`config.mk`:
```
export PLATFORM = asap7
export DESIGN_NAME = sync_fifo_prog_flat
export DESIGN_NICKNAME = d
export VERILOG_FILES = /design/src/rtl/sync_fifo_prog_pkg.sv /design/src/rtl/sync_fifo_prog_if.sv /design/src/rtl/sync_fifo_prog_mem.sv /design/src/rtl/sync_fifo_prog.sv /design/src/flat_wrapper.sv
export SDC_FILE = /design/constraint.sdc
export NUM_CORES = 1
export LEC_CHECK = 0
export BUFFER_PORTS_ARGS = -buffer_cell BUFx2_ASAP7_75t_R
export CORE_MARGIN = 1
export CORE_UTILIZATION = 50
export CORNER = BC
export CTS_CLUSTER_DIAMETER = 20
export DETAILED_ROUTE_END_ITERATION = 10
export GPL_ROUTABILITY_DRIVEN = 1
export PLACE_DENSITY = 0.72
export SLEW_MARGIN = 30
export SYNTH_ARGS = -nofsm -noshare
export SYNTH_HDL_FRONTEND = slang
export SYNTH_SLANG_ARGS = --single-unit
```
`constraint.sdc`:
```
# times in ps, capacitances in fF
create_clock -name clk -period 470 [get_ports clk]
set_input_delay 23.5 -clock clk [delete_from_list [all_inputs] [get_ports clk]]
set_output_delay 23.5 -clock clk [all_outputs]
set_load 2 [all_outputs]
```
`src/rtl/sync_fifo_prog_pkg.sv`:
```
// Shared definitions for the programmable-threshold synchronous FIFO:
// fill-level width helper and the read-mode selector constants.
package fifo_pkg;

  // Read-mode selector values for the FWFT parameter.
  localparam int FIFO_STD  = 0;
  localparam int FIFO_FWFT = 1;

  // Width of a fill level able to hold 0..depth inclusive (PTR_WIDTH+1).
  function automatic int fill_width(input int depth);
    return $clog2(depth) + 1;
  endfunction

endpackage

```
`src/rtl/sync_fifo_prog_if.sv`:
```
// Bus bundle between a FIFO user (master) and the FIFO (slave).
//
// Handshake: a write is taken on a rising edge where wr_en=1 and the FIFO
// has room (or a read is taken on the same edge); a read is taken where
// rd_en=1 and the FIFO is not empty. Rejected requests are reported by the
// one-cycle overflow/underflow pulses rather than by stalling. r_valid marks
// r_data as holding a word.
interface sync_fifo_prog_if #(
  parameter int DEPTH      = 16,
  parameter int DATA_WIDTH = 8
);
  import fifo_pkg::*;

  localparam int CW = fill_width(DEPTH);

  logic                  wr_en;
  logic [DATA_WIDTH-1:0] w_data;
  logic                  rd_en;
  logic [DATA_WIDTH-1:0] r_data;
  logic                  r_valid;
  logic                  full;
  logic                  empty;
  logic                  almost_full;
  logic                  almost_empty;
  logic [CW-1:0]         count;
  logic [CW-1:0]         af_thresh;
  logic [CW-1:0]         ae_thresh;
  logic                  overflow;
  logic                  underflow;
  logic                  err_clr;
  logic                  ovf_sticky;
  logic                  udf_sticky;

  modport master (
    output wr_en, w_data, rd_en, af_thresh, ae_thresh, err_clr,
    input  r_data, r_valid, full, empty, almost_full, almost_empty, count,
           overflow, underflow, ovf_sticky, udf_sticky
  );

  modport slave (
    input  wr_en, w_data, rd_en, af_thresh, ae_thresh, err_clr,
    output r_data, r_valid, full, empty, almost_full, almost_empty, count,
           overflow, underflow, ovf_sticky, udf_sticky
  );

endinterface

```
`src/rtl/sync_fifo_prog_mem.sv`:
```
// Flop-based dual-port storage: synchronous write, asynchronous read.
// Contents are intentionally not reset.
module fifo_mem_2p #(
  parameter int DEPTH      = 16,
  parameter int DATA_WIDTH = 8,
  parameter int AW         = $clog2(DEPTH)
) (
  input  logic                  clk,
  input  logic                  i_we,
  input  logic [AW-1:0]         i_waddr,
  input  logic [DATA_WIDTH-1:0] i_wdata,
  input  logic [AW-1:0]         i_raddr,
  output logic [DATA_WIDTH-1:0] o_rdata
);

  logic [DATA_WIDTH-1:0] r_mem [DEPTH];

  // Store the write word at the write address on each enabled edge.
  always_ff @(posedge clk) begin
    if (i_we) begin
      r_mem[i_waddr] <= i_wdata;
    end
  end

  assign o_rdata = r_mem[i_raddr];

endmodule

```
`src/rtl/sync_fifo_prog.sv`:
```
// Single-clock FIFO with programmable almost-full/almost-empty thresholds,
// fill level, one-cycle overflow/underflow pulses and sticky error flags.
// FWFT selects registered (1-cycle latency) or first-word-fall-through reads.
module sync_fifo_prog
  import fifo_pkg::*;
#(
  parameter int DEPTH      = 16,
  parameter int DATA_WIDTH = 8,
  parameter int FWFT       = FIFO_STD
) (
  input  logic                 clk,
  input  logic                 rst_n,
  sync_fifo_prog_if.slave      bus
);

  localparam int PTR_WIDTH = $clog2(DEPTH);
  localparam int CW        = PTR_WIDTH + 1;

  logic [CW-1:0]         r_wr_ptr;
  logic [CW-1:0]         r_rd_ptr;
  logic [CW-1:0]         r_count;
  logic                  r_overflow;
  logic                  r_underflow;
  logic                  r_ovf_sticky;
  logic                  r_udf_sticky;

  logic                  w_full;
  logic                  w_empty;
  logic                  w_rd_acc;
  logic                  w_wr_acc;
  logic                  w_ovf_evt;
  logic                  w_udf_evt;
  logic [DATA_WIDTH-1:0] w_mem_rdata;

  // The pointer MSB is a wrap bit: equal addresses with differing wrap bits
  // means the writer is a full lap ahead.
  assign w_full  = (r_wr_ptr[PTR_WIDTH-1:0] == r_rd_ptr[PTR_WIDTH-1:0]) &&
                   (r_wr_ptr[PTR_WIDTH] != r_rd_ptr[PTR_WIDTH]);
  assign w_empty = (r_wr_ptr == r_rd_ptr);

  // A same-cycle write never feeds a read of an empty FIFO, but a same-cycle
  // read frees the slot a write into a full FIFO needs.
  assign w_rd_acc  = bus.rd_en && !w_empty;
  assign w_wr_acc  = bus.wr_en && (!w_full || w_rd_acc);
  assign w_ovf_evt = bus.wr_en && !w_wr_acc;
  assign w_udf_evt = bus.rd_en && w_empty;

  fifo_mem_2p #(
    .DEPTH      (DEPTH),
    .DATA_WIDTH (DATA_WIDTH)
  ) u_mem (
    .clk     (clk),
    .i_we    (w_wr_acc),
    .i_waddr (r_wr_ptr[PTR_WIDTH-1:0]),
    .i_wdata (bus.w_data),
    .i_raddr (r_rd_ptr[PTR_WIDTH-1:0]),
    .o_rdata (w_mem_rdata)
  );

  // Advance the pointers on accepted transfers; they wrap naturally.
  always_ff @(posedge clk or negedge rst_n) begin
    if (!rst_n) begin
      r_wr_ptr <= '0;
      r_rd_ptr <= '0;
    end else begin
      if (w_wr_acc) r_wr_ptr <= r_wr_ptr + CW'(1);
      if (w_rd_acc) r_rd_ptr <= r_rd_ptr + CW'(1);
    end
  end

  // Track the fill level: up on write only, down on read only.
  always_ff @(posedge clk or negedge rst_n) begin
    if (!rst_n) begin
      r_count <= '0;
    end else begin
      case ({w_wr_acc, w_rd_acc})
        2'b10:   r_count <= r_count + CW'(1);
        2'b01:   r_count <= r_count - CW'(1);
        default: r_count <= r_count;
      endcase
    end
  end

  // One-cycle rejection pulses plus sticky copies; a new event beats err_clr.
  always_ff @(posedge clk or negedge rst_n) begin
    if (!rst_n) begin
      r_overflow   <= 1'b0;
      r_underflow  <= 1'b0;
      r_ovf_sticky <= 1'b0;
      r_udf_sticky <= 1'b0;
    end else begin
      r_overflow  <= w_ovf_evt;
      r_underflow <= w_udf_evt;
      if (w_ovf_evt)        r_ovf_sticky <= 1'b1;
      else if (bus.err_clr) r_ovf_sticky <= 1'b0;
      if (w_udf_evt)        r_udf_sticky <= 1'b1;
      else if (bus.err_clr) r_udf_sticky <= 1'b0;
    end
  end

  generate
    if (FWFT == FIFO_FWFT) begin : g_fwft
      // The head word is always presented; rd_en only pops it.
      assign bus.r_data  = w_mem_rdata;
      assign bus.r_valid = !w_empty;
    end else begin : g_std
      logic [DATA_WIDTH-1:0] r_rdata;
      logic                  r_rvalid;

      // Capture the head on an accepted read; hold it until the next one.
      always_ff @(posedge clk or negedge rst_n) begin
        if (!rst_n) begin
          r_rdata  <= '0;
          r_rvalid <= 1'b0;
        end else begin
          r_rvalid <= w_rd_acc;
          if (w_rd_acc) r_rdata <= w_mem_rdata;
        end
      end

      assign bus.r_data  = r_rdata;
      assign bus.r_valid = r_rvalid;
    end
  endgenerate

  assign bus.full         = w_full;
  assign bus.empty        = w_empty;
  assign bus.count        = r_count;
  assign bus.almost_full  = (r_count >= bus.af_thresh);
  assign bus.almost_empty = (r_count <= bus.ae_thresh);
  assign bus.overflow     = r_overflow;
  assign bus.underflow    = r_underflow;
  assign bus.ovf_sticky   = r_ovf_sticky;
  assign bus.udf_sticky   = r_udf_sticky;

endmodule

```
`src/flat_wrapper.sv`:
```
// flat-port wrapper written by rule: the top's interface ports become plain ports
module sync_fifo_prog_flat import fifo_pkg::*;
#(
  parameter int DEPTH      = 16,
  parameter int DATA_WIDTH = 8,
  parameter int FWFT       = FIFO_STD
)
  (clk, rst_n, bus_wr_en, bus_w_data, bus_rd_en, bus_af_thresh, bus_ae_thresh, bus_err_clr, bus_r_data, bus_r_valid, bus_full, bus_empty, bus_almost_full, bus_almost_empty, bus_count, bus_overflow, bus_underflow, bus_ovf_sticky, bus_udf_sticky);
  sync_fifo_prog_if #(.DEPTH(DEPTH), .DATA_WIDTH(DATA_WIDTH)) bus_i ();
  input  logic clk;
  input  logic rst_n;
  input wire logic [$bits(bus_i.wr_en)-1:0] bus_wr_en;
  input wire logic [$bits(bus_i.w_data)-1:0] bus_w_data;
  input wire logic [$bits(bus_i.rd_en)-1:0] bus_rd_en;
  input wire logic [$bits(bus_i.af_thresh)-1:0] bus_af_thresh;
  input wire logic [$bits(bus_i.ae_thresh)-1:0] bus_ae_thresh;
  input wire logic [$bits(bus_i.err_clr)-1:0] bus_err_clr;
  output wire logic [$bits(bus_i.r_data)-1:0] bus_r_data;
  output wire logic [$bits(bus_i.r_valid)-1:0] bus_r_valid;
  output wire logic [$bits(bus_i.full)-1:0] bus_full;
  output wire logic [$bits(bus_i.empty)-1:0] bus_empty;
  output wire logic [$bits(bus_i.almost_full)-1:0] bus_almost_full;
  output wire logic [$bits(bus_i.almost_empty)-1:0] bus_almost_empty;
  output wire logic [$bits(bus_i.count)-1:0] bus_count;
  output wire logic [$bits(bus_i.overflow)-1:0] bus_overflow;
  output wire logic [$bits(bus_i.underflow)-1:0] bus_underflow;
  output wire logic [$bits(bus_i.ovf_sticky)-1:0] bus_ovf_sticky;
  output wire logic [$bits(bus_i.udf_sticky)-1:0] bus_udf_sticky;
  assign bus_i.wr_en = bus_wr_en;
  assign bus_i.w_data = bus_w_data;
  assign bus_i.rd_en = bus_rd_en;
  assign bus_i.af_thresh = bus_af_thresh;
  assign bus_i.ae_thresh = bus_ae_thresh;
  assign bus_i.err_clr = bus_err_clr;
  assign bus_r_data = bus_i.r_data;
  assign bus_r_valid = bus_i.r_valid;
  assign bus_full = bus_i.full;
  assign bus_empty = bus_i.empty;
  assign bus_almost_full = bus_i.almost_full;
  assign bus_almost_empty = bus_i.almost_empty;
  assign bus_count = bus_i.count;
  assign bus_overflow = bus_i.overflow;
  assign bus_underflow = bus_i.underflow;
  assign bus_ovf_sticky = bus_i.ovf_sticky;
  assign bus_udf_sticky = bus_i.udf_sticky;
  sync_fifo_prog #(.DEPTH(DEPTH), .DATA_WIDTH(DATA_WIDTH), .FWFT(FWFT)) u_core (.clk(clk), .rst_n(rst_n), .bus(bus_i));
endmodule
```
## After elaboration in Yosys (flattened, before gate mapping)

Memories as Yosys holds them, arrays and structs flattened. A register that Yosys moved wholly into a read port is not among the register bits.
Index checks and enable logic that the tools add are counted.

- Bits in registers: 20
- Bits in writable memories: 128
- Bits of input ports: 23
- Output and inout bits: 22
- Word-level logic and storage cells: 39
- Memories kept: 1

- Add/sub/neg operators: 4
- Magnitude comparators: 2
- Eq/ne operators: 5
- Muxes and demuxes: 6
- Reduce and logical (&&, ||, !) cells: 13

Memory list:

| memory | depth | bits a word | rd ports | clocked after memory_dff | write ports | RTL line | RTL |
|---|---|---|---|---|---|---|---|
| u_core.u_mem.r_mem | 16 | 8 | 1 | 1 | 1 | sync_fifo_prog_mem.sv:16 | `logic [DATA_WIDTH-1:0] r_mem [DEPTH];` |

Operators by type and width:

| cell | number |
|---|---|
| 5-bit by 1-bit adder with 5-bit output (second input constant) | 3 |
| 5-bit one-hot mux with 2 select lines | 1 |
| 2-bit nonzero test | 3 |
| 5-bit equality test | 1 |
| 5-bit >= comparator | 1 |
| 5-bit less-or-equal comparator | 1 |
| 1-bit logical AND | 5 |
| 1-bit 2-to-1 mux | 5 |
| 5-bit by 1-bit subtractor with 5-bit output (second input constant) | 1 |
| 4-bit equality test | 1 |
| 1-bit logical NOT | 4 |
| 2-bit by 1-bit equality test with 1-bit output (second input constant) | 1 |
| 2-bit equality test (second input constant) | 1 |
| 1-bit logical OR | 1 |
| 1-bit != test | 1 |

## Longest topological paths before layout

Gate-level depths: netlist of run 1.

- Depth after elaboration: 8
- Gate-level depth with buffers: 13
- Mapped depth without buffers: 11

## Cells and area by module

A second synthesis of run 1 with hierarchy kept.

- Cell total of the unflattened synthesis: 847
- Area total of the unflattened synthesis: 113.418 µm²

Modules (own cells, without submodules):

| module | times used | cells an instance | area each (µm²) | sequential area each (µm²) |
|---|---|---|---|---|
| fifo_mem_2p | 1 | 694 | 90.250 | 37.325 |
| sync_fifo_prog | 1 | 153 | 23.168 | 10.614 |

## Least setup slack after synthesis of run 1

Ideal clock, no wire load.

- Kind: reg-to-reg
- From: register u_core.r_wr_ptr[2]
- To: register u_core.r_count[3] (netlist: u_core.bus.count[3])
- Library setup time: 14.7 ps
- Arrival: 293.4 ps
- Required time: 455.3 ps
- Setup slack: 161.9 ps
- Cell stages (with the launch flop): 13
- Path buffers: 1
- Cells stage by stage: DFFASRHQNx1 > XOR2x2 > OR5x1 > BUFx2 > NAND2x1 > INVx1 > FAx1 > INVx1 > FAx1 > INVx1 > OR4x1 > OA21x2 > XNOR2x2

- Cells in the longest elaborated chain, start to end: 7
- Elaborated cells between the ends (all ways): 12
- Those cells by class: 4 x eq/ne; 1 x mux; 7 x reduce/logical

RTL lines:

| element | RTL line | RTL |
|---|---|---|
| start: declaration | sync_fifo_prog.sv:19 | `logic [CW-1:0] r_wr_ptr;` |
| start signal: assignment | sync_fifo_prog.sv:66 | `if (w_wr_acc) r_wr_ptr <= r_wr_ptr + CW'(1);` |
| 5-bit equality test / 4-bit equality test (equally long branches) | sync_fifo_prog.sv:39, sync_fifo_prog.sv:37 |  |
| 1-bit logical NOT / 1-bit logical AND (equally long branches) | sync_fifo_prog.sv:43, sync_fifo_prog.sv:37 |  |
| 1-bit logical AND / 1-bit logical NOT (equally long branches) | sync_fifo_prog.sv:43, sync_fifo_prog.sv:44 |  |
| 1-bit logical OR | sync_fifo_prog.sv:44 | `assign w_wr_acc = bus.wr_en && (!w_full \|\| w_rd_acc);` |
| 1-bit logical AND | sync_fifo_prog.sv:44 |  |
| 2-bit by 1-bit equality test with 1-bit output / 2-bit equality test (equally long branches) | sync_fifo_prog.sv:76 | `case ({w_wr_acc, w_rd_acc})` |
| 5-bit one-hot mux with 2 select lines / 2-bit nonzero test (equally long branches) | - |  |
| end signal: assignment | sync_fifo_prog.sv:77 | `2'b10: r_count <= r_count + CW'(1);` |
| end signal: assignment | sync_fifo_prog.sv:78 | `2'b01: r_count <= r_count - CW'(1);` |
| end signal: assignment | sync_fifo_prog.sv:79 | `default: r_count <= r_count;` |
| end: declaration | sync_fifo_prog.sv:21 | `logic [CW-1:0] r_count;` |

Several ways; a longest one is shown, not always the timed one.
A chain may end at the register's enable or synchronous reset.

## Worst setup path after layout of run 1

- From: register u_core.r_rd_ptr[0]
- To: register u_core.r_rd_ptr[4]

- Cells in the longest elaborated chain, start to end: 3
- Elaborated cells between the ends (all ways): 4
- Those cells by class: 1 x add/sub; 1 x eq/ne; 2 x reduce/logical

RTL lines:

| element | RTL line | RTL |
|---|---|---|
| start: declaration | sync_fifo_prog.sv:20 | `logic [CW-1:0] r_rd_ptr;` |
| start signal: assignment | sync_fifo_prog.sv:67 | `if (w_rd_acc) r_rd_ptr <= r_rd_ptr + CW'(1);` |
| parallel branches: the longest is 3 deep, another holds 5-bit by 1-bit adder with 5-bit output | - |  |

Parallel ways; which one is timed is not known.

==> results of run 1 <==
critical path, stage by stage, from the launching register on:
cell and delay, ps:
DFFASRHQNx1 48, BUFx6f 26, OR3x1 88, OR4x1 31
XOR2x2 25
registers in the layout (all words and copies together) (netlist names):
| register | count |
|---|---|
| u_core.u_mem.r_mem | 128 |
| u_core.bus.ovf_sticky | 1 |
| u_core.bus.overflow | 1 |
| u_core.bus.udf_sticky | 1 |
| u_core.bus.r_data | 8 |
| u_core.bus.count | 5 |
| u_core.bus.r_valid | 1 |
| u_core.r_rd_ptr | 5 |
| u_core.r_wr_ptr | 5 |
| u_core.bus.underflow | 1 |
layout make-up:
class / count / share of cell area, %
multi-input cells: 524 / 43.90
tie cells: 28 / 1.026
clock inverters: 9 / 0.5619
clock buffers: 22 / 4.006
flip-flops and latches: 156 / 40.16
repair buffers: 61 / 3.811
inverters: 104 / 3.848
well taps: 110 / 2.687
cell families (layout without fill, tap and decap cells):
group           after synthesis  in the layout  share of synthesized area, %
xor+xnor                     21             21                         3.005
compound gates              254            254                         23.37
flops                       156            156                         42.78
simple gates                240            240                         19.20
fa+ha+maj                     9              9                         1.184
buf+inv                     178            196                         10.42
other cells                   1             28                       0.03903
power groups by stage:
stage	Sequential (mW)	Clock (mW)	Combinational, mW
global placement	1.19	0	1.31
floorplan	1.15	0	1.25
detailed placement	1.19	0	1.32
CTS	1.18	0.500	1.33
finish	1.17	0.497	1.37
global route	1.19	0.515	1.39
metrics by stage:
step	setup slack [ps]	utilization [%]	hold WS, ps
global placement	117.5	51.01	40.61
detailed placement	115.1	51.01	40.76
CTS	111.7	53.93	0.4465
floorplan	161.9	-	6.597
global route	97.22	53.93	0.8980
finish	84.38	53.93	3.374
timing repair:
item / in CTS / in global routing
setup endpoints to repair: 0 / 0
hold buffers: 14 / 0
hold endpoints to repair: 136 / 0
how the worst max path moves through the flow:
stage / slack (ps) / start / end
finish: 84 / u_core.r_rd_ptr[0]$_DFFE_PN0P_ / u_core.r_rd_ptr[4]$_DFFE_PN0P_
floorplan: 162 / u_core.r_wr_ptr[2]$_DFFE_PN0P_ / u_core.bus.count[3]$_DFFE_PN0P_
global route: 97 / u_core.r_wr_ptr[0]$_DFFE_PN0P_ / u_core.bus.count[3]$_DFFE_PN0P_
global placement: 117 / u_core.r_wr_ptr[0]$_DFFE_PN0P_ / u_core.bus.count[3]$_DFFE_PN0P_
CTS: 112 / u_core.r_wr_ptr[0]$_DFFE_PN0P_ / u_core.bus.count[3]$_DFFE_PN0P_
detailed placement: 115 / u_core.r_wr_ptr[2]$_DFFE_PN0P_ / u_core.bus.count[3]$_DFFE_PN0P_
metal layers:
metal / track usage [%] / up-vias / wire (µm)
M7: 0 / - / 0
M6: 0 / 0 / 0
M5: 1.880 / 0 / 32
M4: 2.241 / 41 / 186
M3: 17.91 / 385 / 1018
M2: 21.83 / 4003 / 845
M1: - / 2899 / -
cells in the final DEF (no fill, tap or decap), types with 20 or more instances in the layout:
master | synthesis | final
NAND2x1 | 79 | 79
DFFHQNx1 | 128 | 128
BUFx2 | 40 | 59
NOR2x1 | 107 | 107
AND3x1 | 20 | 20
TIEHIx1 | 1 | 28
AO21x1 | 122 | 122
DFFASRHQNx1 | 28 | 28
INVx1 | 101 | 101
OA211x2 | 78 | 78
OA21x2 | 20 | 20
==> impl_metrics.yaml, run 1 <==
status:
  status: "finished, violations left"
  violations: "max-slew violations"
power:
  swShare_pct: 32.96
  ir_drop_mv: 7.037
  p_leak_nw: 68.75
  combPwrFrac_pct: 45.0
  power_mw: 3.042
  p_per_area_nw_per_um2: 25480
  p_int_mw: 2.039
  clock_power_share_pct: 16.4
  p_seq_share_pct: 38.6
  power.switching_mw: 1.002
setup_path:
  critPathArrivalTime_ps: 434
  ff2ff_setup_slack_ps: 84
  worst-path-max-fanout: 131
  cp_data_required_time_ps: 519
  r2r-start: "u_core.r_rd_ptr[0]$_DFFE_PN0P_"
  r2r_cells: 4
  worstSetupPathType: "register to register"
  reg2reg_to: "u_core.r_rd_ptr[4]$_DFFE_PN0P_"
  worst_setup_path_start_kind: "register"
  endpoint_kind: "register"
timing:
  worstMarginPinSlew_ps: 498.1
  setup-tns-final_ps: 0
  slew_violations: 96
  slew_headroom_pct: -55.66
  max_freq_mhz: 2593
  hold_viol: 0
  fin_skew_ps: 3.738
  finalCriticalPeriod_ps: 385.6
  timing.final.crit_share_pct: 82.05
  setup_viol: 0
  rsz0062_at_grt: "no"
final_layout:
  drive_gt1_share_pct: 28.65
  multiInputGateArea_um2: 52.40
  regArea_um2: 47.94
  final_area_um2: 119.4
  area.growth.synth_to_final_pct: 6.518
  layout.cells.non_filler: 1014
  fill_cells: 1130
  num_antenna_cells: 0
  final_nets: 917
global_routing:
  grt_overflow: 0
  first_global_vias: 6377
  grt_pass1_wl_um: 3257
  grtUsageTotal_pct: 8.975
  grt_max_degree: 132
synth:
  synth_area_per_cell_um2: 0.1305
  ys_dominant_reg_cell: "DFFHQNx1"
  netlist_instances: 859
  ys_seq_area_share_pct: 42.78
  synth_area_um2: 112.1
  yosys-top-cells-area: "DFFHQNx1 (33%), AO21x1 (9.5%), DFFASRHQNx1 (9.5%), NOR2x1 (8.4%), OA211x2 (8.1%)"
  async_flop_share_pct: 17.95
  synth_common_cells: "DFFHQNx1 (128), AO21x1 (122), NOR2x1 (107), INVx1 (101), NAND2x1 (79)"
  yosysUniqueCellTypes: 35
  synth_top_area_share_pct: 33.31
  yosysTopAreaCell: "DFFHQNx1"
  synth.most_common_cell: "DFFHQNx1"
  synth_seq_cells: 156
  yosys_warnings: 1
min_path:
  whs_path_depth: 5
  hold_end: "u_core.bus.udf_sticky$_DFFE_PN0P_"
  hp-start: "bus_err_clr"
  min_path_type: "input port to register"
routing:
  dr.pass1.iters: 4
  ant_nets: 0
  post_drt_wl_per_cell_um: 2.054
  drtIter0Drc: 152
  route.detailed.drc: 0
  num_vias: 7328
  viasPerCell: 7.227
  drt_wl_total_um: 2083
place:
  hpwlAfterDp_um: 1311
  place_congestion: 0.5543
  port-buffer-count: 44
  placed_cells: 969
  dpl_cell_area_um2: 112.9
clock_tree:
  clk_pin_slew_worst_paths_ps: 12
  clockBufferDepth: 2
  cts_buffers: 17
  clock_latency_ps: 62
  clockRootBuffer: "BUFx4"
  cts_resized: 0
  cts_num_sinks: 156
  cts_tree: "built"
  cts_setup_buffers: 0
  cts_htree_levels: 4
floorplan:
  die_h_um: 16.97
  initial_core_util_pct: 50.63
  num_rows: 55
  dieWidth_um: 16.97
  dieArea_um2: 288.0
  fp.coreArea_um2: 221.3
  io_pins: 45
run:
  drv_cap: 0
Note: power is estimated with default switching activity, not from simulation.
==> run 2: changes to the inputs <==
--- a/config.mk
+++ b/config.mk
@@ -12,7 +12,7 @@
 export CTS_CLUSTER_DIAMETER = 20
 export DETAILED_ROUTE_END_ITERATION = 10
 export GPL_ROUTABILITY_DRIVEN = 1
-export PLACE_DENSITY = 0.72
+export PLACE_DENSITY = 0.75
 export SLEW_MARGIN = 30
 export SYNTH_ARGS = -nofsm -noshare
 export SYNTH_HDL_FRONTEND = slang
==> constraint.sdc (replaced) <==
# times in ps, capacitances in fF
create_clock -name clk -period 320 [get_ports clk]
set_input_delay 16 -clock clk [delete_from_list [all_inputs] [get_ports clk]]
set_output_delay 16 -clock clk [all_outputs]
set_load 2 [all_outputs]
==> impl_metrics.yaml, run 2 (synthesized netlist as in run 1, its figures left out) <==
setup_path:
  cp_data_required_time_ps: 367
  critPathTopFamily: "XOR/XNOR gates"
  ff2ff_setup_slack_ps: -76
  r2r-start: "u_core.r_rd_ptr[0]$_DFFE_PN0P_"
  worstSetupPathType: "register to register"
  worst_setup_path_start_kind: "register"
  slowest_delay_ps: 65
  worst-path-max-fanout: 131
  endpoint_kind: "register"
  crit_path_top_delay_cell: "XNOR2x2"
  cp-startpoint: "u_core.r_rd_ptr[0]$_DFFE_PN0P_"
  crit_chain: "BUFx6f -> XNOR2x2 -> AND4x1 -> OR3x1 -> AO32x1 -> XNOR2x2"
  critPathArrivalTime_ps: 443
  path_common_cell: "XNOR2x2"
  worst-path-buf-inv: 1
clock_tree:
  ctsHoldBuffers: 27
  cts_resized: 0
  cts_tree: "built"
  cts_num_sinks: 156
  cts_buffers: 17
  clockRootBuffer: "BUFx4"
  clk_pin_slew_worst_paths_ps: 15
  cts_htree_levels: 4
  clock_latency_ps: 63
  cts_setup_buffers: 0
  clockBufferDepth: 2
final_layout:
  post-route-util_pct: 54.74
  area.growth.synth_to_final_pct: 8.105
  drive_gt1_share_pct: 30.27
  final_nets: 938
  num_antenna_cells: 0
  regMostFlops: "u_core.u_mem.r_mem"
  largest_register_ffs: 128
  final_area_um2: 121.1
  layout_common_cells: "DFFHQNx1 (128), AO21x1 (122), NOR2x1 (107)"
  final_common_cell: "DFFHQNx1"
power:
  ir_drop_mv: 15.86
  p_leak_nw: 70.04
  power_mw: 4.506
  p_per_area_nw_per_um2: 37200
global_routing:
  grt_max_degree: 132
  first_global_vias: 6585
  grtUsageTotal_pct: 9.143
  grt_overflow: 0
  grt_pass1_wl_um: 3340
routing:
  num_vias: 7420
  viasPerCell: 7.169
  drtIter0Drc: 163
  drt_wl_total_um: 2111
  dr.pass1.iters: 4
  routed-wl-m3_um: 1018
  route.detailed.drc: 0
  post_drt_wl_per_cell_um: 2.040
  dr_wl_m4_um: 193
  ant_nets: 0
  wl_m2_um: 875
timing:
  rsz0062_at_grt: "no"
  fin_skew_ps: 4.327
  hold_viol: 0
  finalCriticalPeriod_ps: 396.2
  max_freq_mhz: 2524
  setup_viol: 16
  setup_slack_ps: -76.24
  worstMarginPinSlew_ps: 473.2
  slew_violations: 101
  slew_headroom_pct: -47.87
  timing.final.crit_share_pct: 123.8
place:
  place_congestion: 0.5689
  dpl_cell_area_um2: 113.6
  port-buffer-count: 44
  hpwlAfterDp_um: 1368
run:
  drv_cap: 0
floorplan:
  die_h_um: 16.97
  fp.coreArea_um2: 221.3
  io_pins: 45
  num_rows: 55
  dieWidth_um: 16.97
  dieArea_um2: 288.0
  initial_core_util_pct: 50.63
min_path:
  hp-start: "bus_w_data[6]"
  min_path_type: "input port to register"
status:
  violations: "max-slew violations, negative setup slack"
  status: "finished, violations left"
run 2: cell types whose count changed in the layout (fill, tap and decap cells not counted):
cell	before	now
INVx6	0	1
BUFx3	2	10
BUFx4f	0	2
INVx3	7	4
BUFx2	59	72
run 2: where the power goes:
group / total [mW] / switching (mW) / internal (mW)
logic: 2.07 / 0.920 / 1.15
registers: 1.69 / 0.271 / 1.42
clock network: 0.744 / 0.294 / 0.451
total: 4.51 / 1.49 / 3.02
run 2: per-stage QoR:
step | setup slack (ps) | hold slack (ps) | instances | setup TNS (ps)
floorplan | 11.95 | -0.9035 | 886 | 0
global placement | 29.96 | 31.30 | 977 | 0
detailed placement | 26.25 | 31.06 | 977 | 0
CTS | 22.53 | 0.7953 | 1035 | 0
global route | 12.83 | 0.3744 | 1035 | 0
finish | -76.24 | 0.4267 | 1035 | -777.4
run 2: metal layers:
layer | vias to the layer above | track usage, % | share of wire [%]
M1 | 2941 | - | -
M2 | 4087 | 22.95 | 41
M5 | 0 | 1.652 | 1.1
M4 | 26 | 2.035 | 9.1
M6 | 0 | 0 | 0
M3 | 366 | 17.98 | 48
M7 | - | 0 | 0
run 2: cell type report:
cell class | count | area (µm²)
inverters | 104 | 4.593
clock buffers | 24 | 5.016
clock inverters | 7 | 0.5686
tie cells | 28 | 1.225
fillers | 1124 | 100.2
well taps | 110 | 3.208
flip-flops and latches | 156 | 47.94
repair buffers | 82 | 6.197
multi-input cells | 524 | 52.40
run 2: worst min-delay path, stage by stage:
cell	delay (ps)
BUFx2	10
BUFx2	26
AO21x1	22
run 2: final timing paths:
kind,cells past startpoint,endpoint
setup / recovery,6,u_core.bus.count[4]$_DFFE_PN0P_
hold / removal,3,u_core.u_mem.r_mem[10][6]$_DFFE_PP_
setup reg to reg,6,u_core.bus.count[4]$_DFFE_PN0P_
hold reg to reg,2,u_core.u_mem.r_mem[13][5]$_DFFE_PP_
max in group asynchronous,5,u_core.r_rd_ptr[2]$_DFFE_PN0P_
min in group asynchronous,5,u_core.bus.r_data[6]$_DFFE_PN0P_
